The PDK used here is ASAP7 with modified .lib files: the timing, capacitance and power values were changed, while the .lef, .gds and wire RC files are unchanged. All results below are for the modified .lib, and differ from what the original PDK gives.

<file path="config.mk">
export PLATFORM = asap7
export DESIGN_NAME = uart_rx
export DESIGN_NICKNAME = d
export VERILOG_FILES = /design/src/rtl/uart_rx.sv
export SDC_FILE = /design/constraint.sdc
export NUM_CORES = 1
export LEC_CHECK = 0
export BC_NLDM_LIB_FILES = /design/modified/asap7sc7p5t_AO_RVT_FF_nldm_211120.lib /design/modified/asap7sc7p5t_INVBUF_RVT_FF_nldm_220122.lib /design/modified/asap7sc7p5t_OA_RVT_FF_nldm_211120.lib /design/modified/asap7sc7p5t_SIMPLE_RVT_FF_nldm_211120.lib /design/modified/asap7sc7p5t_SEQ_RVT_FF_nldm_220123.lib
export BUFFER_PORTS_ARGS = -buffer_cell BUFx2_ASAP7_75t_R
export CORE_AREA = 1 1 7.8 8
export CORNER = BC
export CTS_BUF_LIST = BUFx8_ASAP7_75t_R
export DETAILED_ROUTE_END_ITERATION = 12
export DIE_AREA = 0 0 8.8 9
export PLACE_DENSITY = 0.87
export SYNTH_ARGS = -nofsm -noshare
export SYNTH_HDL_FRONTEND = slang
export SYNTH_SLANG_ARGS = --single-unit
</file>
<file path="constraint.sdc">
# times in ps, capacitances in fF
create_clock -name clk -period 534 [get_ports clk]
set_input_delay 53.4 -clock clk [delete_from_list [all_inputs] [get_ports clk]]
set_output_delay 53.4 -clock clk [all_outputs]
set_load 0.5 [all_outputs]
</file>
<file path="src/rtl/uart_rx.sv">
// UART receiver: start bit, 8 data bits MSB-first, even parity, one stop bit.
// Delivers bytes with a valid/ack handshake plus parity, framing and overrun status.
module uart_rx #(
    parameter int CLKS_PER_BIT = 16
) (
    input  logic       clk,
    input  logic       rst,
    input  logic       rx_in,
    input  logic       rx_ack,
    output logic [7:0] rx_data,
    output logic       rx_valid,
    output logic       parity_err,
    output logic       frame_err,
    output logic       overrun,
    output logic       busy
);

    localparam int CW = $clog2(CLKS_PER_BIT);
    localparam int HALF = CLKS_PER_BIT / 2;
    localparam logic [CW-1:0] HALF_LAST = CW'(HALF - 1);
    localparam logic [CW-1:0] BIT_LAST  = CW'(CLKS_PER_BIT - 1);
    localparam logic [CW-1:0] CNT_ONE   = CW'(1);

    typedef enum logic [2:0] {
        IDLE      = 3'd0,
        START     = 3'd1,
        DATA      = 3'd2,
        PARITY    = 3'd3,
        STOP      = 3'd4,
        WAIT_HIGH = 3'd5
    } state_t;

    function automatic logic even_parity(input logic [7:0] d);
        return ^d;
    endfunction

    logic [1:0]    sync_r;
    logic          rx_s;
    state_t        state_r, state_next_s;
    logic [CW-1:0] cnt_r, cnt_next_s;
    logic [3:0]    bit_r, bit_next_s;
    logic [7:0]    shift_r, shift_next_s;
    logic          par_bad_r, par_bad_next_s;
    logic          load_s, stop_s, busy_next_s;
    logic [7:0]    rx_data_r;
    logic          rx_valid_r, parity_err_r, frame_err_r, overrun_r, busy_r;

    assign rx_s = sync_r[1];

    // Two-flop synchroniser for the asynchronous serial line (idles high)
    always_ff @(posedge clk or negedge rst) begin
        if (!rst) begin
            sync_r <= 2'b11;
        end else begin
            sync_r <= {sync_r[0], rx_in};
        end
    end

    // Frame sequencing: next state, bit-timing counters, shift register
    always_comb begin
        state_next_s   = state_r;
        cnt_next_s     = cnt_r + CNT_ONE;
        bit_next_s     = bit_r;
        shift_next_s   = shift_r;
        par_bad_next_s = par_bad_r;
        load_s         = 1'b0;
        stop_s         = 1'b1;
        case (state_r)
            IDLE: begin
                cnt_next_s = {CW{1'b0}};
                bit_next_s = 4'd0;
                if (!rx_s) begin
                    state_next_s = START;
                end else begin
                    state_next_s = IDLE;
                end
            end
            START: begin
                if (cnt_r == HALF_LAST) begin
                    cnt_next_s = {CW{1'b0}};
                    // A line already back high at mid start bit is a glitch
                    if (!rx_s) begin
                        state_next_s = DATA;
                    end else begin
                        state_next_s = IDLE;
                    end
                end else begin
                    state_next_s = START;
                end
            end
            DATA: begin
                if (cnt_r == BIT_LAST) begin
                    cnt_next_s   = {CW{1'b0}};
                    shift_next_s = {shift_r[6:0], rx_s};
                    if (bit_r == 4'd7) begin
                        bit_next_s   = 4'd0;
                        state_next_s = PARITY;
                    end else begin
                        bit_next_s = bit_r + 4'd1;
                    end
                end else begin
                    state_next_s = DATA;
                end
            end
            PARITY: begin
                if (cnt_r == BIT_LAST) begin
                    cnt_next_s     = {CW{1'b0}};
                    par_bad_next_s = even_parity(shift_r) ^ rx_s;
                    state_next_s   = STOP;
                end else begin
                    state_next_s = PARITY;
                end
            end
            STOP: begin
                if (cnt_r == BIT_LAST) begin
                    cnt_next_s = {CW{1'b0}};
                    load_s     = 1'b1;
                    stop_s     = rx_s;
                    // A low stop bit may be a break; wait for idle before hunting
                    if (rx_s) begin
                        state_next_s = IDLE;
                    end else begin
                        state_next_s = WAIT_HIGH;
                    end
                end else begin
                    state_next_s = STOP;
                end
            end
            WAIT_HIGH: begin
                cnt_next_s = {CW{1'b0}};
                if (rx_s) begin
                    state_next_s = IDLE;
                end else begin
                    state_next_s = WAIT_HIGH;
                end
            end
            default: begin
                cnt_next_s   = {CW{1'b0}};
                state_next_s = IDLE;
            end
        endcase
        busy_next_s = (state_next_s == START) || (state_next_s == DATA) ||
                      (state_next_s == PARITY) || (state_next_s == STOP);
    end

    // State and datapath registers
    always_ff @(posedge clk or negedge rst) begin
        if (!rst) begin
            state_r   <= IDLE;
            cnt_r     <= {CW{1'b0}};
            bit_r     <= 4'd0;
            shift_r   <= 8'h00;
            par_bad_r <= 1'b0;
        end else begin
            state_r   <= state_next_s;
            cnt_r     <= cnt_next_s;
            bit_r     <= bit_next_s;
            shift_r   <= shift_next_s;
            par_bad_r <= par_bad_next_s;
        end
    end

    // Consumer-facing byte, status flags and handshake
    always_ff @(posedge clk or negedge rst) begin
        if (!rst) begin
            rx_data_r    <= 8'h00;
            rx_valid_r   <= 1'b0;
            parity_err_r <= 1'b0;
            frame_err_r  <= 1'b0;
            overrun_r    <= 1'b0;
            busy_r       <= 1'b0;
        end else begin
            busy_r <= busy_next_s;
            if (load_s) begin
                rx_data_r    <= shift_r;
                parity_err_r <= par_bad_r;
                frame_err_r  <= ~stop_s;
                rx_valid_r   <= 1'b1;
                overrun_r    <= rx_valid_r & ~rx_ack;
            end else if (rx_valid_r && rx_ack) begin
                rx_valid_r <= 1'b0;
                overrun_r  <= 1'b0;
            end else begin
                rx_valid_r <= rx_valid_r;
                overrun_r  <= overrun_r;
            end
        end
    end

    assign rx_data    = rx_data_r;
    assign rx_valid   = rx_valid_r;
    assign parity_err = parity_err_r;
    assign frame_err  = frame_err_r;
    assign overrun    = overrun_r;
    assign busy       = busy_r;

endmodule
</file>
<file path="asap7_excerpts/config.mk">
# Some lines of asap7/config.mk
# The design's config.mk overrides what is set with ?=.
export DONT_USE_CELLS          = *x1p*_ASAP7* *xp*_ASAP7*
export DONT_USE_CELLS          += SDF* ICG*
export IO_PLACER_H             ?= M4
export IO_PLACER_V             ?= M5
export PLACE_DENSITY ?= 0.60
export MIN_ROUTING_LAYER       ?= M2
export MIN_CLK_ROUTING_LAYER   ?= M4
export MAX_ROUTING_LAYER       ?= M7
</file>
<file path="asap7_excerpts/tech.lef">
# Some lines of asap7/lef/asap7_tech_1x_201209.lef
LAYER M1
  TYPE ROUTING ;
  DIRECTION VERTICAL ;
  PITCH 0.036 ;
  WIDTH 0.018 ;
END M1
LAYER M2
  TYPE ROUTING ;
  DIRECTION HORIZONTAL ;
  WIDTH 0.018 ;
  PITCH 0.045 0.036 ;
END M2
LAYER M3
  TYPE ROUTING ;
  DIRECTION VERTICAL ;
  PITCH 0.036 ;
  WIDTH 0.018 ;
END M3
LAYER M4
  TYPE ROUTING ;
  DIRECTION HORIZONTAL ;
  PITCH 0.048 ;
  WIDTH 0.024 ;
END M4
LAYER M5
  TYPE ROUTING ;
  DIRECTION VERTICAL ;
  PITCH 0.048 ;
  WIDTH 0.024 ;
END M5
LAYER M6
  TYPE ROUTING ;
  DIRECTION HORIZONTAL ;
  PITCH 0.064 ;
  WIDTH 0.032 ;
END M6
LAYER M7
  TYPE ROUTING ;
  DIRECTION VERTICAL ;
  PITCH 0.064 ;
  WIDTH 0.032 ;
  TYPE ROUTING ;
  DIRECTION VERTICAL ;
END M7
# Some lines of asap7/lef/asap7sc7p5t_28_R_1x_220121a.lef
SITE asap7sc7p5t
  CLASS CORE ;
  SIZE 0.054 BY 0.270 ;
END asap7sc7p5t
</file>
<file path="asap7_excerpts/setRC.tcl">
# Some lines of asap7/setRC.tcl
# Resistance in kohm and capacitance in fF, per um of wire. Final timing uses extracted values instead.
set_layer_rc -layer M2 -resistance 4.62311E-02 -capacitance 1.84542E-01
set_layer_rc -layer M3 -resistance 3.63251E-02 -capacitance 1.53955E-01
set_layer_rc -layer M4 -resistance 2.03083E-02 -capacitance 1.89434E-01
set_layer_rc -layer M5 -resistance 1.93005E-02 -capacitance 1.71593E-01
set_layer_rc -layer M6 -resistance 1.18619E-02 -capacitance 1.76146E-01
set_layer_rc -layer M7 -resistance 1.25311E-02 -capacitance 1.47030E-01
set_wire_rc -signal -resistance 3.23151E-02 -capacitance 1.73323E-01
set_wire_rc -clock -resistance 5.13971E-02 -capacitance 1.44549E-01
</file>
<file path="asap7_excerpts/modified/cells.lib">
/* modified .lib: these are not the original PDK's values */
/* Excerpt of the modified library that the flow read. It holds, for a selection of cell families,
   the type with the most instances after synthesis of the first run. It also covers part of the
   worst setup path after layout of the first run. Some of that path's arcs have their delay table,
   with only the index points near the path's slews and loads. The other tables are samples, cut to
   their first index points. Units and nominal conditions, the same in each file, are given once.
   Other cells, attributes and tables are omitted. */
/* /design/modified/asap7sc7p5t_AO_RVT_FF_nldm_211120.lib (modified) */
library (asap7sc7p5t_AO_RVT_FF_nldm_211120) {
  delay_model : table_lookup;
  capacitive_load_unit (1,ff);
  leakage_power_unit : "1pW";
  time_unit : "1ps";
  voltage_unit : "1V";
  input_threshold_pct_fall : 50;
  input_threshold_pct_rise : 50;
  nom_voltage : 0.77;
  output_threshold_pct_fall : 50;
  output_threshold_pct_rise : 50;
  slew_lower_threshold_pct_fall : 10;
  slew_lower_threshold_pct_rise : 10;
  slew_upper_threshold_pct_fall : 90;
  slew_upper_threshold_pct_rise : 90;
  lu_table_template (delay_template_7x7_x1) {
    variable_1 : input_net_transition;
    variable_2 : total_output_net_capacitance;
  }
  cell (AOI21x1_ASAP7_75t_R) {
    area : 0.11664;
    leakage_power () {
      value : 49.2835;
    }
    pin (Y) {
      direction : output;
      function : "(!A1 * !B) + (!A2 * !B)";
      timing () {
        related_pin : "A1";
        timing_sense : negative_unate;
        timing_type : combinational;
        cell_rise (delay_template_7x7_x1) {
          index_1 ("5, 10, 20");
          index_2 ("0.36, 0.72");
          values ( \
            "5.07292, 5.95371", \
            "5.8721, 6.85127", \
            "6.9655, 8.09298" \
          );
        }
      }
    }
    pin (A1) {
      direction : input;
      capacitance : 1.7977;
      rise_capacitance : 1.77376;
      fall_capacitance : 1.7977;
    }
    pin (A2) {
      direction : input;
      capacitance : 1.58017;
      rise_capacitance : 1.57882;
      fall_capacitance : 1.58017;
    }
    pin (B) {
      direction : input;
      capacitance : 1.80035;
      rise_capacitance : 1.80035;
      fall_capacitance : 1.79674;
    }
  }
}
/* /design/modified/asap7sc7p5t_INVBUF_RVT_FF_nldm_220122.lib (modified) */
library (asap7sc7p5t_INVBUF_RVT_FF_nldm_211120) {
  lu_table_template (delay_template_7x7_x1) {
    variable_1 : input_net_transition;
    variable_2 : total_output_net_capacitance;
  }
  cell (BUFx12f_ASAP7_75t_R) {
    area : 0.26244;
    leakage_power () {
      value : 302.679;
    }
    pin (Y) {
      direction : output;
      function : "A";
      timing () {
        related_pin : "A";
        timing_sense : positive_unate;
        timing_type : combinational;
        cell_rise (delay_template_7x7_x1) {
          index_1 ("5, 10");
          index_2 ("5.76, 11.52, 23.04");
          values ( \
            "14.9473, 17.3087, 21.3916", \
            "16.8784, 19.2347, 23.314" \
          );
        }
      }
    }
    pin (A) {
      direction : input;
      capacitance : 2.78387;
      rise_capacitance : 2.78387;
      fall_capacitance : 2.77869;
    }
  }
  cell (INVx1_ASAP7_75t_R) {
    area : 0.04374;
    leakage_power () {
      value : 22.179;
    }
    pin (Y) {
      direction : output;
      function : "!A";
      timing () {
        related_pin : "A";
        timing_sense : negative_unate;
        timing_type : combinational;
        cell_fall (delay_template_7x7_x1) {
          index_1 ("40, 80, 160");
          index_2 ("1.44, 2.88, 5.76");
          values ( \
            "16.1407, 23.1809, 33.7899", \
            "20.491, 29.786, 44.1774", \
            "25.5501, 38.022, 56.8462" \
          );
        }
      }
    }
    pin (A) {
      direction : input;
      capacitance : 0.758925;
      rise_capacitance : 0.758883;
      fall_capacitance : 0.758925;
    }
  }
}
/* /design/modified/asap7sc7p5t_OA_RVT_FF_nldm_211120.lib (modified) */
library (asap7sc7p5t_OA_RVT_FF_nldm_211120) {
  lu_table_template (delay_template_7x7_x1) {
    variable_1 : input_net_transition;
    variable_2 : total_output_net_capacitance;
  }
  power_lut_template (power_template_7x7_x1) {
    variable_1 : input_transition_time;
    variable_2 : total_output_net_capacitance;
  }
  cell (OA21x2_ASAP7_75t_R) {
    area : 0.10206;
    leakage_power () {
      value : 74.5876;
    }
    pin (Y) {
      direction : output;
      function : "(A1 * B) + (A2 * B)";
      timing () {
        related_pin : "A1";
        timing_sense : positive_unate;
        timing_type : combinational;
        cell_rise (delay_template_7x7_x1) {
          index_1 ("5, 10, 20");
          index_2 ("1.44, 2.88, 5.76");
          values ( \
            "17.3581, 20.1666, 24.9774", \
            "18.9801, 21.7892, 26.5962", \
            "22.0898, 24.87, 29.6672" \
          );
        }
      }
      internal_power () {
        related_pin : "B";
        when : "(!A1 * A2)";
        rise_power (power_template_7x7_x1) {
          index_1 ("5, 10, 20");
          index_2 ("1.44, 2.88");
          values ( \
            "0.367026, 0.384011", \
            "0.357053, 0.372911", \
            "0.349013, 0.360361" \
          );
        }
      }
    }
    pin (A1) {
      direction : input;
      capacitance : 0.902801;
      rise_capacitance : 0.890775;
      fall_capacitance : 0.902801;
    }
    pin (A2) {
      direction : input;
      capacitance : 0.946795;
      rise_capacitance : 0.946795;
      fall_capacitance : 0.946695;
    }
    pin (B) {
      direction : input;
      capacitance : 0.929029;
      rise_capacitance : 0.929029;
      fall_capacitance : 0.918708;
    }
  }
}
/* /design/modified/asap7sc7p5t_SIMPLE_RVT_FF_nldm_211120.lib (modified) */
library (asap7sc7p5t_SIMPLE_RVT_FF_nldm_250407) {
  lu_table_template (delay_template_7x7) {
    variable_1 : input_net_transition;
    variable_2 : total_output_net_capacitance;
  }
  power_lut_template (power_template_7x7) {
    variable_1 : input_transition_time;
    variable_2 : total_output_net_capacitance;
  }
  cell (AND2x4_ASAP7_75t_R) {
    area : 0.1458;
    pin (Y) {
      direction : output;
      function : "(A * B)";
      timing () {
        related_pin : "B";
        timing_sense : positive_unate;
        timing_type : combinational;
        cell_rise (delay_template_7x7) {
          index_1 ("5, 10");
          index_2 ("2.88, 5.76");
          values ( \
            "10.3964, 12.2434", \
            "11.4747, 13.3188" \
          );
        }
      }
    }
    pin (A) {
      direction : input;
      capacitance : 1.29753;
      rise_capacitance : 1.29753;
      fall_capacitance : 1.27153;
    }
    pin (B) {
      direction : input;
      capacitance : 1.25039;
      rise_capacitance : 1.24818;
      fall_capacitance : 1.25039;
    }
  }
  cell (AND3x1_ASAP7_75t_R) {
    area : 0.08748;
    cell_leakage_power : 35.4653;
    leakage_power () {
      value : 35.4653;
    }
    pin (Y) {
      direction : output;
      function : "(A * B * C)";
    }
    pin (A) {
      direction : input;
      capacitance : 0.75132;
      rise_capacitance : 0.750285;
      fall_capacitance : 0.75132;
    }
    pin (B) {
      direction : input;
      capacitance : 0.704314;
      rise_capacitance : 0.704314;
      fall_capacitance : 0.691467;
    }
    pin (C) {
      direction : input;
      capacitance : 0.74223;
      rise_capacitance : 0.74223;
      fall_capacitance : 0.7285;
    }
  }
  cell (NAND2x1_ASAP7_75t_R) {
    area : 0.08748;
    cell_leakage_power : 74.4833;
    leakage_power () {
      value : 74.4833;
    }
    pin (Y) {
      direction : output;
      function : "(!A) + (!B)";
      timing () {
        related_pin : "A";
        timing_sense : negative_unate;
        timing_type : combinational;
        cell_rise (delay_template_7x7) {
          index_1 ("5, 10, 20");
          index_2 ("0.72, 1.44");
          values ( \
            "9.69368, 12.1965", \
            "11.7425, 14.2603", \
            "15.3679, 18.3636" \
          );
        }
      }
    }
    pin (A) {
      direction : input;
      capacitance : 1.55373;
      rise_capacitance : 1.55373;
      fall_capacitance : 1.50525;
    }
    pin (B) {
      direction : input;
      capacitance : 1.55599;
      rise_capacitance : 1.55367;
      fall_capacitance : 1.55599;
    }
  }
  cell (NOR2x1_ASAP7_75t_R) {
    area : 0.08748;
    cell_leakage_power : 40.3682;
    leakage_power () {
      value : 40.3682;
    }
    pin (Y) {
      direction : output;
      function : "(!A * !B)";
      timing () {
        related_pin : "A";
        timing_sense : negative_unate;
        timing_type : combinational;
        cell_rise (delay_template_7x7) {
          index_1 ("5, 10");
          index_2 ("0.72, 1.44");
          values ( \
            "8.10003, 10.3552", \
            "9.55497, 11.8821" \
          );
        }
      }
    }
    pin (A) {
      direction : input;
      capacitance : 1.61237;
      rise_capacitance : 1.55807;
      fall_capacitance : 1.61237;
    }
    pin (B) {
      direction : input;
      capacitance : 1.6342;
      rise_capacitance : 1.6342;
      fall_capacitance : 1.6313;
    }
  }
  cell (OR3x1_ASAP7_75t_R) {
    area : 0.08748;
    cell_leakage_power : 35.6753;
    leakage_power () {
      value : 35.6753;
    }
    pin (Y) {
      direction : output;
      function : "(A) + (B) + (C)";
    }
    pin (A) {
      direction : input;
      capacitance : 0.653695;
      rise_capacitance : 0.653695;
      fall_capacitance : 0.652467;
    }
    pin (B) {
      direction : input;
      capacitance : 0.613187;
      rise_capacitance : 0.60146;
      fall_capacitance : 0.613187;
    }
    pin (C) {
      direction : input;
      capacitance : 0.646268;
      rise_capacitance : 0.633163;
      fall_capacitance : 0.646268;
    }
  }
  cell (OR3x2_ASAP7_75t_R) {
    area : 0.10206;
    pin (Y) {
      direction : output;
      function : "(A) + (B) + (C)";
      timing () {
        related_pin : "C";
        timing_sense : positive_unate;
        timing_type : combinational;
        cell_fall (delay_template_7x7) {
          index_1 ("40, 80");
          index_2 ("1.44, 2.88, 5.76, 11.52");
          values ( \
            "25.4814, 28.0114, 32.0818, 38.856", \
            "29.4052, 32.0073, 36.1832, 43.1004" \
          );
        }
      }
    }
    pin (A) {
      direction : input;
      capacitance : 0.654571;
      rise_capacitance : 0.654571;
      fall_capacitance : 0.653536;
    }
    pin (B) {
      direction : input;
      capacitance : 0.613134;
      rise_capacitance : 0.601292;
      fall_capacitance : 0.613134;
    }
    pin (C) {
      direction : input;
      capacitance : 0.643408;
      rise_capacitance : 0.630368;
      fall_capacitance : 0.643408;
    }
  }
  cell (OR4x2_ASAP7_75t_R) {
    area : 0.11664;
    pin (Y) {
      direction : output;
      function : "(A) + (B) + (C) + (D)";
      timing () {
        related_pin : "B";
        timing_sense : positive_unate;
        timing_type : combinational;
        cell_fall (delay_template_7x7) {
          index_1 ("40, 80");
          index_2 ("11.52, 23.04, 46.08");
          values ( \
            "46.3424, 58.9472, 82.3132", \
            "52.762, 65.5332, 88.9907" \
          );
        }
      }
    }
    pin (A) {
      direction : input;
      capacitance : 0.656953;
      rise_capacitance : 0.656953;
      fall_capacitance : 0.655805;
    }
    pin (B) {
      direction : input;
      capacitance : 0.61397;
      rise_capacitance : 0.602273;
      fall_capacitance : 0.61397;
    }
    pin (C) {
      direction : input;
      capacitance : 0.611683;
      rise_capacitance : 0.599487;
      fall_capacitance : 0.611683;
    }
    pin (D) {
      direction : input;
      capacitance : 0.629715;
      rise_capacitance : 0.616013;
      fall_capacitance : 0.629715;
    }
  }
  cell (TIEHIx1_ASAP7_75t_R) {
    area : 0.04374;
    cell_leakage_power : 0.873494;
    leakage_power () {
      value : 0.873494;
    }
    pin (H) {
      direction : output;
      function : "1";
    }
  }
  cell (XNOR2x2_ASAP7_75t_R) {
    area : 0.16038;
    cell_leakage_power : 140.472;
    leakage_power () {
      value : 140.472;
    }
    pin (Y) {
      direction : output;
      function : "(A * B) + (!A * !B)";
      internal_power () {
        related_pin : "B";
        rise_power (power_template_7x7) {
          index_1 ("5, 10");
          index_2 ("1.44, 2.88, 5.76");
          values ( \
            "1.2172, 1.23641, 1.25271", \
            "1.20557, 1.22363, 1.24093" \
          );
        }
      }
    }
    pin (A) {
      direction : input;
      capacitance : 1.23375;
      rise_capacitance : 1.22645;
      fall_capacitance : 1.23375;
    }
    pin (B) {
      direction : input;
      capacitance : 1.15635;
      rise_capacitance : 1.15635;
      fall_capacitance : 1.04677;
    }
  }
  cell (XOR2x2_ASAP7_75t_R) {
    area : 0.16038;
    pin (Y) {
      direction : output;
      function : "(A * !B) + (!A * B)";
      timing () {
        related_pin : "B";
        timing_sense : non_unate;
        timing_type : combinational;
        cell_rise (delay_template_7x7) {
          index_1 ("10, 20");
          index_2 ("1.44, 2.88, 5.76");
          values ( \
            "22.345, 24.6557, 28.5885", \
            "24.95, 27.2586, 31.1934" \
          );
        }
      }
    }
    pin (A) {
      direction : input;
      capacitance : 1.13524;
      rise_capacitance : 1.04734;
      fall_capacitance : 1.13524;
    }
    pin (B) {
      direction : input;
      capacitance : 1.23318;
      rise_capacitance : 1.23318;
      fall_capacitance : 1.22573;
    }
  }
}
/* /design/modified/asap7sc7p5t_SEQ_RVT_FF_nldm_220123.lib (modified) */
library (asap7sc7p5t_SEQ_RVT_FF_nldm_220123) {
  lu_table_template (delay_template_7x7) {
    variable_1 : input_net_transition;
    variable_2 : total_output_net_capacitance;
  }
  power_lut_template (passive_power_template_7x1) {
    variable_1 : input_transition_time;
  }
  cell (DFFASRHQNx1_ASAP7_75t_R) {
    area : 0.37908;
    leakage_power () {
      value : 133.47;
    }
    pin (QN) {
      direction : output;
      function : "IQN";
      timing () {
        related_pin : "CLK";
        timing_sense : non_unate;
        timing_type : rising_edge;
        cell_rise (delay_template_7x7) {
          index_1 ("10, 20");
          index_2 ("5.76, 11.52");
          values ( \
            "70.1615, 90.2915", \
            "73.4685, 93.591" \
          );
        }
      }
    }
    pin (CLK) {
      direction : input;
      capacitance : 0.56353;
      rise_capacitance : 0.56353;
      fall_capacitance : 0.563313;
      internal_power () {
        when : "(!D * !RESETN * !SETN * !QN)";
        rise_power (passive_power_template_7x1) {
          index_1 ("5, 10");
          values ( \
            "0.36126, 0.356033" \
          );
        }
      }
    }
    pin (D) {
      direction : input;
      capacitance : 0.69824;
      rise_capacitance : 0.69824;
      fall_capacitance : 0.694972;
    }
    pin (RESETN) {
      direction : input;
      capacitance : 0.899258;
      rise_capacitance : 0.899258;
      fall_capacitance : 0.896339;
    }
    pin (SETN) {
      direction : input;
      capacitance : 1.3042;
      rise_capacitance : 1.30156;
      fall_capacitance : 1.3042;
    }
    ff (IQN,IQNN) {
      clear : "!SETN";
      clocked_on : "CLK";
      next_state : "!D";
      preset : "!RESETN";
    }
  }
}
</file>
# results with the modified .lib
Use of the excerpt's cells after synthesis of the first run
- cells by type (library cell ; number ; area (µm²)):
    DFFASRHQNx1 ; 35 ; 13.268
    INVx1 ; 21 ; 0.919
    OA21x2 ; 13 ; 1.327
    AND3x1 ; 13 ; 1.137
    NAND2x1 ; 13 ; 1.137
    XNOR2x2 ; 8 ; 1.283
    AOI21x1 ; 7 ; 0.816
    NOR2x1 ; 5 ; 0.437
    XOR2x2 ; 4 ; 0.642
    BUFx12f ; 3 ; 0.787
    OR3x1 ; 3 ; 0.262
    OR4x2 ; 2 ; 0.233
    AND2x4 ; 1 ; 0.146
    OR3x2 ; 1 ; 0.102
    TIEHIx1 ; 1 ; 0.044
    types not in the excerpt (16) ; 34 ; 3.718
    all cells ; 164 ; 26.259

Slew, load and delay along the final worst setup path of the first run
Extracted parasitics: loads include the wires, and delays are computed at the effective capacitance, not at the whole load.
- kind: reg2reg
- launch clock arrival: 45.6 ps
- arc by arc (library cell ; timing arc ; edge in and out ; wire delay to the input (ps) ; slew at the input (ps) ; load (fF) ; arc delay (ps)):
    DFFASRHQNx1 ; CLK->QN ; rise->rise ; 0.0 ; 13.3 ; 11.18 ; 89.8
    INVx1 ; A->Y ; rise->fall ; 0.6 ; 94.0 ; 5.44 ; 44.3
    OR4x2 ; B->Y ; fall->fall ; 0.4 ; 59.7 ; 17.84 ; 54.7
    OR3x2 ; C->Y ; fall->fall ; 1.3 ; 50.2 ; 3.03 ; 29.2
    XOR2x2 ; B->Y ; fall->rise ; 0.2 ; 12.8 ; 1.33 ; 22.9
    AND2x4 ; B->Y ; rise->rise ; 0.1 ; 8.0 ; 0.73 ; 9.7
- data arrival time: 298.7 ps
- data required time: 564.9 ps
- setup slack: 266.2 ps

# results with the modified .lib
==> results of run 1 <==
-- flip-flops by register name, summed over array words and instances, names as in the netlist --
signal	cells
par_bad_r	1
cnt_r	4
overrun	1
frame_err	1
shift_r	8
rx_data	8
parity_err	1
sync_r	2
bit_r	4
busy	1
rx_valid	1
state_r	3
-- worst max-delay path, delay by kind of cell, from the launching register on --
family	cells	cell delay, ps
xor gates and xnor gates	1	23
buffers and inverters	1	44
DFF	1	90
and+or+nand+nor	3	94
-- cell usage after synthesis (4+ instances only) --
| cell | count |
|---|---|
| AND2x2 | 6 |
| AND3x1 | 13 |
| AO21x1 | 5 |
| AOI21x1 | 7 |
| DFFASRHQNx1 | 35 |
| INVx1 | 21 |
| NAND2x1 | 13 |
| NOR2x1 | 5 |
| OA21x2 | 13 |
| XNOR2x2 | 8 |
| XOR2x2 | 4 |
-- power by group through the flow --
stage | registers [uW] | clock network (uW) | logic, uW
after floorplan | 118 | 0 | 119
after global placement | 131 | 0 | 112
after detailed placement | 131 | 0 | 113
after CTS | 129 | 83.5 | 113
after global routing | 131 | 86.9 | 118
final | 130 | 82.7 | 114
-- metrics by stage --
stage          hold slack [ps]  cells
2_1_floorplan             21.9    198
3_3_place_gp              39.3    256
3_5_place_dp              40.4    256
4_1_cts                   5.01    263
5_1_grt                   3.78    263
6_report                  5.33    263
-- worst paths after layout --
kind,end,slack (ps)
hold / removal,sync_r[0],5
setup reg to reg,bit_r[2],266
min in group asynchronous,shift_r[4],34
setup / recovery,bit_r[2],266
max in group asynchronous,sync_r[0],435
hold reg to reg,sync_r[1],40
-- final cells by class --
class,instances,area share
Timing Repair Buffer,16,0.0388
Tie cell,35,0.0509
Tap cell,50,0.0484
Multi-Input combinational cell,99,0.354
Clock inverter,1,0.00194
Sequential cell,35,0.441
Clock buffer,6,0.0349
Inverter,21,0.0305
-- per-layer routing --
metal | wire length, um | vias to the layer above | share of wire
M1 | - | 596 | -
M2 | 138 | 890 | 0.36
M3 | 198 | 85 | 0.52
M4 | 36 | 14 | 0.094
M5 | 11 | 0 | 0.029
M6 | 0 | 0 | 0
M7 | 0 | - | 0
-- logic make-up (layout without fill, tap and decap cells) --
logic type      after synthesis  in the layout  share of synthesized area
compound gates               34             34                      0.142
xor+xnor                     12             12                     0.0733
buf+inv                      29             44                     0.0877
flops                        35             35                      0.505
other cells                   1             35                    0.00167
simple gates                 53             53                      0.190
==> run_results.csv, run 1 <==
group,metric,value,unit
timing,relSlewSlack,0.493,
floorplan,initial_utilization,0.576,
power_and_ir_drop,p_sw,117,uW
synthesis,synth.top_cell.area_share,0.505,
routing,drt_drc_violations_left,0,
routing,drt_wl_total,383,um
floorplan,die_h,9,um
routing,post_drt_via_cell_ratio,6.03,
place,placed_area,29.0,um^2
global_routing,grt-busiest-layer,"M2",
power_and_ir_drop,power_leakage,0.0104,uW
clock_tree,clock_latency,46,ps
power_and_ir_drop,power_frac_comb,0.349,
worst_hold_path,min_path_cells,1,
setup_path,worst_ep_arrival_time,299,ps
finish,synthToLayoutAreaGrowth,14.6,%
synthesis,syn_area_per_cell,0.160,um^2
setup_path,reg2reg_depth,5,
setup_path,worst_ep_required_time,565,ps
setup_path,worstPathCellList,"INVx1 -> OR4x2 -> OR3x2 -> XOR2x2 -> AND2x4",
routing,drtPass1Iterations,2,
clock_tree,clock-sinks,35,
floorplan,die_w,8.80,um
finish,fin_util,0.660,
routing,first_iter_violations,53,
global_routing,grt_pass1_vias,1456,
global_routing,use_m4,0.0260,
timing,setup_ws,266,ps
place,pre_cts_slack,270,ps
setup_path,startpoint,"state_r[2]",
run,drv_cap,0,
worst_hold_path,hold_class,"primary input to flop",
power_and_ir_drop,p_total,326,uW
finish,multiInputGateArea,10.6,um^2
power_and_ir_drop,p_int,209,uW
setup_path,critPathKind,"flop to flop",
synthesis,synth-main-ff-cell,"DFFASRHQNx1",
synthesis,syn_inst,164,
global_routing,grt_start_max_net_pins,36,
synthesis,synth-async-reset-ratio,1.00,
global_routing,use_m3,0.135,
timing,rsz0062_at_grt,"false",
synthesis,ys_warn_count,1,
floorplan,rows,25,
routing,final_antenna_net_count,0,
place,hpwl,273,um
clock_tree,hold_buffers,0,
clock_tree,numCtsBuffers,5,
power_and_ir_drop,swShare,0.358,
timing,setup_viol,0,
routing,via_count,1585,
status,status,"complete, no violations",
power_and_ir_drop,ir_drop,0.00220,V
timing,min_period,268,ps
finish,drive_above_1_share,0.315,
finish,fin_area,30.1,um^2
finish,fillers,219,
setup_path,crit_path_end_kind,"flop",
place,place.gp.congestion,0.516,
clock_tree,ctsResizeCount,0,
timing,period_share,0.502,
clock_tree,cts_setup_buffers,0,
timing,maxSlewViolCount,0,
floorplan,core,45.6,um^2
clock_tree,clkTransAtPathRegs,14,ps
setup_path,cp_max_fo,12,
global_routing,use_m2,0.145,
finish,n_antenna_cell,0,
power_and_ir_drop,sequentialPowerShare,0.398,
synthesis,ys_ff_latch,35,
clock_tree,cts_root_buf,"BUFx8",
global_routing,gr-total-overflow,0,
setup_path,critPathSlowestCell,"DFFASRHQNx1",
power_and_ir_drop,clkPwrFrac,0.254,
place,port_buffers,16,
synthesis,yosysSeqAreaShare,0.505,
worst_hold_path,hp-start,"rx_in",
global_routing,grt.total_usage,0.0671,
finish,regArea,13.3,um^2
clock_tree,cts_tree,"built",
finish,fin_nets,217,
floorplan,boundaryPins,17,
setup_path,reg2reg_from,"state_r[2]",
synthesis,syn_area,26.3,um^2
routing,wl_per_cell,1.46,um
synthesis,netlist_top_cells_area,"DFFASRHQNx1, OA21x2, XNOR2x2",
setup_path,cpPeakStageDelay,90,ps
power_and_ir_drop,p_per_area,10800,nW/um^2
clock_tree,cts_max_path_buffers,2,
finish,layout_common_cells,"DFFASRHQNx1, TIEHIx1, INVx1",
setup_path,cp-start-kind,"flop",
timing,fin_skew,2.02,ps
clock_tree,htreeDepth,2,
synthesis,yosysUniqueCellTypes,31,
timing,tns,0,ps
timing,fmax,3730,MHz
timing,hold_viol,0,
global_routing,grt_pass1_wl,670,um
synthesis,yosys.area.top_type,"DFFASRHQNx1",
floorplan,dieArea,79.2,um^2
timing,tightest_slew,162,ps
No activity file was read; power rests on OpenSTA's default activity.
==> run 2: changes to the inputs <==
--- a/config.mk
+++ b/config.mk
@@ -7,12 +7,12 @@
 export LEC_CHECK = 0
 export BC_NLDM_LIB_FILES = /design/modified/asap7sc7p5t_AO_RVT_FF_nldm_211120.lib /design/modified/asap7sc7p5t_INVBUF_RVT_FF_nldm_220122.lib /design/modified/asap7sc7p5t_OA_RVT_FF_nldm_211120.lib /design/modified/asap7sc7p5t_SIMPLE_RVT_FF_nldm_211120.lib /design/modified/asap7sc7p5t_SEQ_RVT_FF_nldm_220123.lib
 export BUFFER_PORTS_ARGS = -buffer_cell BUFx2_ASAP7_75t_R
-export CORE_AREA = 1 1 7.8 8
+export CORE_AREA = 1 1 8.1 8.3
 export CORNER = BC
 export CTS_BUF_LIST = BUFx8_ASAP7_75t_R
 export DETAILED_ROUTE_END_ITERATION = 12
-export DIE_AREA = 0 0 8.8 9
-export PLACE_DENSITY = 0.87
+export DIE_AREA = 0 0 9.1 9.3
+export PLACE_DENSITY = 0.84
 export SYNTH_ARGS = -nofsm -noshare
 export SYNTH_HDL_FRONTEND = slang
 export SYNTH_SLANG_ARGS = --single-unit
==> constraint.sdc (replaced) <==
# times in ps, capacitances in fF
create_clock -name clk -period 230 [get_ports clk]
set_input_delay 23 -clock clk [delete_from_list [all_inputs] [get_ports clk]]
set_output_delay 23 -clock clk [all_outputs]
set_load 0.5 [all_outputs]
# results with the modified .lib
==> run 2 against run 1 <==
The flow now finishes with violations (hold timing). Highest routed layer unchanged. Via count grew 4.0%. Utilization is 2.5 points lower. Largest cell class unchanged. Register-to-register slack worse by 260 ps. Critical path depth grew 1. Design area is 4.9% higher. Power increased by 140%. Setup slack got worse by 260 ps. Critical path type unchanged. Combinational power grew to 2.9 times the previous value. First-iteration DRC count decreased by 49%. Clock skew grew 0.73 ps. Largest power group is now combinational cells. Fmax grew 21%.
==> run_results.csv, run 2 (synthesis results as in run 1) <==
group,metric,value,unit
setup_path,cp_max_fo,19,
worst_hold_path,hold_class,"primary input to async pin",
timing,relSlewSlack,0.454,
place,port_buffers,16,
place,hpwl,289,um
timing,tightest_slew,175,ps
power_and_ir_drop,power_leakage,0.0112,uW
status,status,"complete, but fails checks",
timing,setup_viol,0,
run,drv_cap,0,
setup_path,cpPeakStageDelay,49,ps
timing,fin_skew,2.75,ps
setup_path,startpoint,"state_r[1]",
timing,maxSlewViolCount,0,
timing,fmax,4530,MHz
routing,drt_drc_violations_left,0,
setup_path,ff2ff_setup_slack,9,ps
floorplan,boundaryPins,17,
power_and_ir_drop,p_per_area,25300,nW/um^2
setup_path,critPathSlowestCell,"DFFASRHQNx1",
power_and_ir_drop,ir_drop,0.00610,V
timing,rsz0062_at_grt,"false",
global_routing,use_m4,0.0241,
setup_path,cp-endpoint,"rx_data[5]",
routing,wl_m4,29,um
finish,drive_above_1_share,0.368,
routing,post_drt_via_cell_ratio,5.83,
floorplan,initial_utilization,0.529,
global_routing,grt-busiest-layer,"M2",
finish,layout_common_cells,"DFFASRHQNx1, TIEHIx1, INVx1",
timing,tns,0,ps
finish,fin_nets,234,
clock_tree,clock-sinks,35,
routing,via_count,1649,
floorplan,die_w,9.10,um
global_routing,grt.total_usage,0.0616,
setup_path,cp-start-kind,"flop",
setup_path,worstPathCellList,"BUFx3 -> NAND2x2 -> NOR2x1 -> AND2x2 -> NAND2x1 -> OA21x2",
routing,final_antenna_net_count,0,
global_routing,grt_pass1_vias,1516,
floorplan,rows,26,
setup_path,crit_path_end_kind,"flop",
clock_tree,clock_latency,47,ps
timing,period_share,0.959,
routing,wl_per_cell,1.36,um
timing,hold_viol,2,
floorplan,die_h,9.30,um
global_routing,grt_pass1_wl,670,um
clock_tree,cts_max_path_buffers,2,
setup_path,path_depth,6,
setup_path,critPathKind,"flop to flop",
floorplan,dieArea,84.6,um^2
routing,drt_wl_total,386,um
status,failed_checks,"hold timing",
global_routing,use_m2,0.139,
global_routing,gr-total-overflow,0,
setup_path,crit_family,"simple AND/OR/NAND/NOR gates",
clock_tree,numCtsBuffers,5,
place,place.gp.congestion,0.516,
global_routing,grt_start_max_net_pins,36,
finish,fin_area,31.6,um^2
clock_tree,cts_tree,"built",
routing,first_iter_violations,27,
finish,synthToLayoutAreaGrowth,20.3,%
clock_tree,cts_root_buf,"BUFx8",
place,placed_area,30.0,um^2
global_routing,use_m3,0.124,
finish,n_antenna_cell,0,
setup_path,worst_ep_arrival_time,252,ps
routing,drt-m2-wl,144,um
timing,hold_ws,-2.61,ps
setup_path,reg2reg_depth,6,
clock_tree,clkTransAtPathRegs,16,ps
timing,min_period,221,ps
clock_tree,htreeDepth,2,
floorplan,core,49.7,um^2
setup_path,reg2reg_from,"state_r[1]",
routing,route.m3.wl,203,um
setup_path,worst_ep_required_time,262,ps
setup_path,r2r-end,"rx_data[5]",
setup_path,crit_buf_inv,1,
routing,drtPass1Iterations,2,
run 2: cell types whose count changed in the layout (fill, tap and decap cells not counted), sizes merged:
cell  previous run  this run
BUF             22        38
INV             22        24
run 2: per-layer routing:
metal / vias to the layer above / share of wire
M1: 631 / -
M2: 935 / 0.37
M3: 70 / 0.53
M4: 13 / 0.075
M5: 0 / 0.021
M6: 0 / 0
M7: - / 0
run 2: what timing repair did:
item	4_1_cts	5_1_grt
setup buffers	2	0
gates resized for setup	0	0
endpoints found under the hold margin	2	1
hold buffers	3	1
setup endpoints to repair	1	0
run 2: how the worst min path moves through the flow:
stage            from    endpoint  slack, ps
2_1_floorplan     rst   sync_r[0]         -8
3_3_place_gp    rx_in   sync_r[0]         25
3_5_place_dp    rx_in   sync_r[0]         25
4_1_cts        rx_ack    rx_valid        0.5
5_1_grt         rx_in   sync_r[0]          5
6_report          rst  shift_r[4]         -3
run 2: where the power goes:
part,total [uW],internal (uW),switching (uW),leakage (uW)
clock,195,101,94.6,0.000552
combinational,336,182,154,0.00811
sequential,266,224,42.0,0.00257
run 2: metrics by stage:
step	std cells	util	power [uW]	hold WS, ps	setup slack (ps)
after floorplan	198	-	551	-8.47	4.97
final	283	0.636	797	-2.61	9.41
after detailed placement	269	0.604	595	25.3	2.19
after global placement	269	0.604	592	25.2	6.37
after CTS	282	0.634	799	0.488	12.6
after global routing	283	0.636	819	4.71	4.24
run 2: cell type report:
class,count,area (um^2)
fillers,238,18.1
flip-flops and latches,35,13.3
multi-input cells,99,10.6
repair buffers,33,2.60
tie cells,35,1.53
well taps,52,1.52
inverters,21,0.919
clock buffers,5,0.875
clock inverters,3,0.233
run 2: worst reg2reg max path, stage delays in order (launching register included):
cell         delay [ps]
DFFASRHQNx1          49
BUFx3                31
NAND2x2              26
NOR2x1               17
AND2x2               33
NAND2x1              29
OA21x2               21
==> run 3: changes to the inputs <==
--- a/config.mk
+++ b/config.mk
@@ -7,12 +7,12 @@
 export LEC_CHECK = 0
 export BC_NLDM_LIB_FILES = /design/modified/asap7sc7p5t_AO_RVT_FF_nldm_211120.lib /design/modified/asap7sc7p5t_INVBUF_RVT_FF_nldm_220122.lib /design/modified/asap7sc7p5t_OA_RVT_FF_nldm_211120.lib /design/modified/asap7sc7p5t_SIMPLE_RVT_FF_nldm_211120.lib /design/modified/asap7sc7p5t_SEQ_RVT_FF_nldm_220123.lib
 export BUFFER_PORTS_ARGS = -buffer_cell BUFx2_ASAP7_75t_R
-export CORE_AREA = 1 1 8.1 8.3
+export CORE_AREA = 1 1 7.8 8
 export CORNER = BC
 export CTS_BUF_LIST = BUFx8_ASAP7_75t_R
 export DETAILED_ROUTE_END_ITERATION = 12
-export DIE_AREA = 0 0 9.1 9.3
-export PLACE_DENSITY = 0.84
+export DIE_AREA = 0 0 8.8 9
+export PLACE_DENSITY = 0.87
 export SYNTH_ARGS = -nofsm -noshare
 export SYNTH_HDL_FRONTEND = slang
 export SYNTH_SLANG_ARGS = --single-unit
==> constraint.sdc (replaced) <==
# times in ps, capacitances in fF
create_clock -name clk -period 270 [get_ports clk]
set_input_delay 27 -clock clk [delete_from_list [all_inputs] [get_ports clk]]
set_output_delay 27 -clock clk [all_outputs]
set_load 0.5 [all_outputs]
# results with the modified .lib
==> run 3 against run 2 <==
The flow now finishes without violations. Sequential power fell by 7.5%. Final cell count fell by 3.9%. Non-clock buffer count fell by 9. Count of clock-buffer cells in the layout did not move. Via count fell by 4.8%. Global-route usage rose by 0.066 points. Routed wire length fell by 6.0%. Critical path depth fell by 1. First-iteration DRC count fell by 52%. Power fell by 18%. Critical path type unchanged. Critical endpoint is now rx_data[6]. Highest routed layer unchanged.
==> run_results.csv, run 3 (synthesis results as in run 1) <==
group,metric,value,unit
timing,hold_viol,0,
power_and_ir_drop,p_total,656,uW
clock_tree,cts_setup_buffers,0,
setup_path,worst_ep_arrival_time,267,ps
place,place.gp.congestion,0.505,
run,drv_cap,0,
clock_tree,clock_latency,47,ps
global_routing,grt_pass1_vias,1456,
place,hpwl,266,um
setup_path,crit_path_end_kind,"flop",
timing,rsz0062_at_grt,"false",
setup_path,critPathKind,"flop to flop",
floorplan,die_w,8.80,um
floorplan,boundaryPins,17,
power_and_ir_drop,power_frac_comb,0.370,
finish,fin_nets,225,
worst_hold_path,hold_class,"primary input to flop",
power_and_ir_drop,ir_drop,0.00503,V
timing,fin_skew,2.23,ps
finish,n_antenna_cell,0,
timing,fmax,4250,MHz
clock_tree,htreeDepth,2,
routing,first_iter_violations,13,
power_and_ir_drop,clkPwrFrac,0.254,
routing,final_antenna_net_count,0,
routing,wl_per_cell,1.33,um
power_and_ir_drop,swShare,0.367,
finish,layout_common_cells,"DFFASRHQNx1, TIEHIx1, INVx1",
global_routing,grt_start_max_net_pins,36,
status,status,"complete, no violations",
finish,fin_area,30.7,um^2
floorplan,die_h,9,um
place,port_buffers,16,
routing,drtPass1Iterations,2,
timing,relSlewSlack,0.496,
global_routing,grt_pass1_wl,629,um
finish,regArea,13.3,um^2
place,pre_cts_slack,40.6,ps
setup_path,worst_ep_required_time,301,ps
finish,fillers,233,
routing,via_count,1570,
floorplan,core,45.6,um^2
routing,post_drt_via_cell_ratio,5.77,
power_and_ir_drop,p_sw,241,uW
floorplan,dieArea,79.2,um^2
setup_path,cp-start-kind,"flop",
floorplan,initial_utilization,0.576,
setup_path,cp_max_fo,19,
power_and_ir_drop,sequentialPowerShare,0.376,
clock_tree,clkTransAtPathRegs,15,ps
timing,tns,0,ps
global_routing,grt.total_usage,0.0623,
timing,maxSlewViolCount,0,
clock_tree,clock-sinks,35,
timing,setup_ws,34.6,ps
clock_tree,hold_buffers,3,
global_routing,gr-total-overflow,0,
routing,drt_drc_violations_left,0,
finish,multiInputGateArea,10.6,um^2
clock_tree,cts_root_buf,"BUFx8",
routing,drt_wl_total,363,um
timing,min_period,235,ps
floorplan,rows,25,
power_and_ir_drop,power_leakage,0.0108,uW
clock_tree,cts_tree,"built",
place,placed_area,29.4,um^2
clock_tree,ctsResizeCount,0,
clock_tree,cts_max_path_buffers,2,
clock_tree,numCtsBuffers,5,
finish,synthToLayoutAreaGrowth,17.1,%
power_and_ir_drop,p_int,415,uW
power_and_ir_drop,p_per_area,21300,nW/um^2
timing,period_share,0.872,
timing,tightest_slew,161,ps
timing,hold_ws,5.83,ps
timing,setup_viol,0,
finish,drive_above_1_share,0.342,
[run 3: area by class of cell]
cell class | instances | share of cell area
clock buffer | 5 | 0.0284
clock inverter | 3 | 0.00759
inverter | 21 | 0.0299
multi-input combinational | 99 | 0.346
sequential | 35 | 0.431
tap | 50 | 0.0474
tie | 35 | 0.0498
timing repair buffer | 24 | 0.0593
[run 3: power by group through the flow]
stage / logic [uW] / registers (uW) / clock network [uW]
2_1_floorplan: 236 / 234 / 0
3_3_place_gp: 239 / 250 / 0
3_5_place_dp: 240 / 251 / 0
4_1_cts: 243 / 247 / 168
5_1_grt: 251 / 249 / 175
6_report: 243 / 246 / 167
[run 3: worst max-delay path, stage by stage (launching register included)]
cell and delay (ps):
DFFASRHQNx1 84, NAND2x2 37, NOR2x1 18, AND2x2 34, NAND2x1 21, OA21x2 21
[run 3: per-layer routing]
layer / wire length, um / GRT usage
M3: 185 / 0.128
M6: 0 / 0
M7: 0 / 0
M5: 10 / 0.0208
M4: 32 / 0.0234
M2: 135 / 0.133
[run 3: final timing paths]
| check | slack [ps] | start | to | depth (start not counted) |
|---|---|---|---|---|
| worst max-delay path | 35 | state_r[0] | rx_data[6] | 5 |
| max in group asynchronous | 199 | rst | sync_r[1] | 1 |
| worst min-delay path | 6 | rx_ack | rx_valid | 3 |
| min in group asynchronous | 7 | rst | bit_r[2] | 1 |
| worst min register to register | 41 | sync_r[0] | sync_r[1] | 1 |
| worst max register to register | 35 | state_r[0] | rx_data[6] | 5 |
[run 3: stage by stage]
stage / cells / util
after floorplan: 198 / -
after detailed placement: 261 / 0.646
after global routing: 272 / 0.675
after global placement: 261 / 0.646
final: 272 / 0.675
after CTS: 272 / 0.675
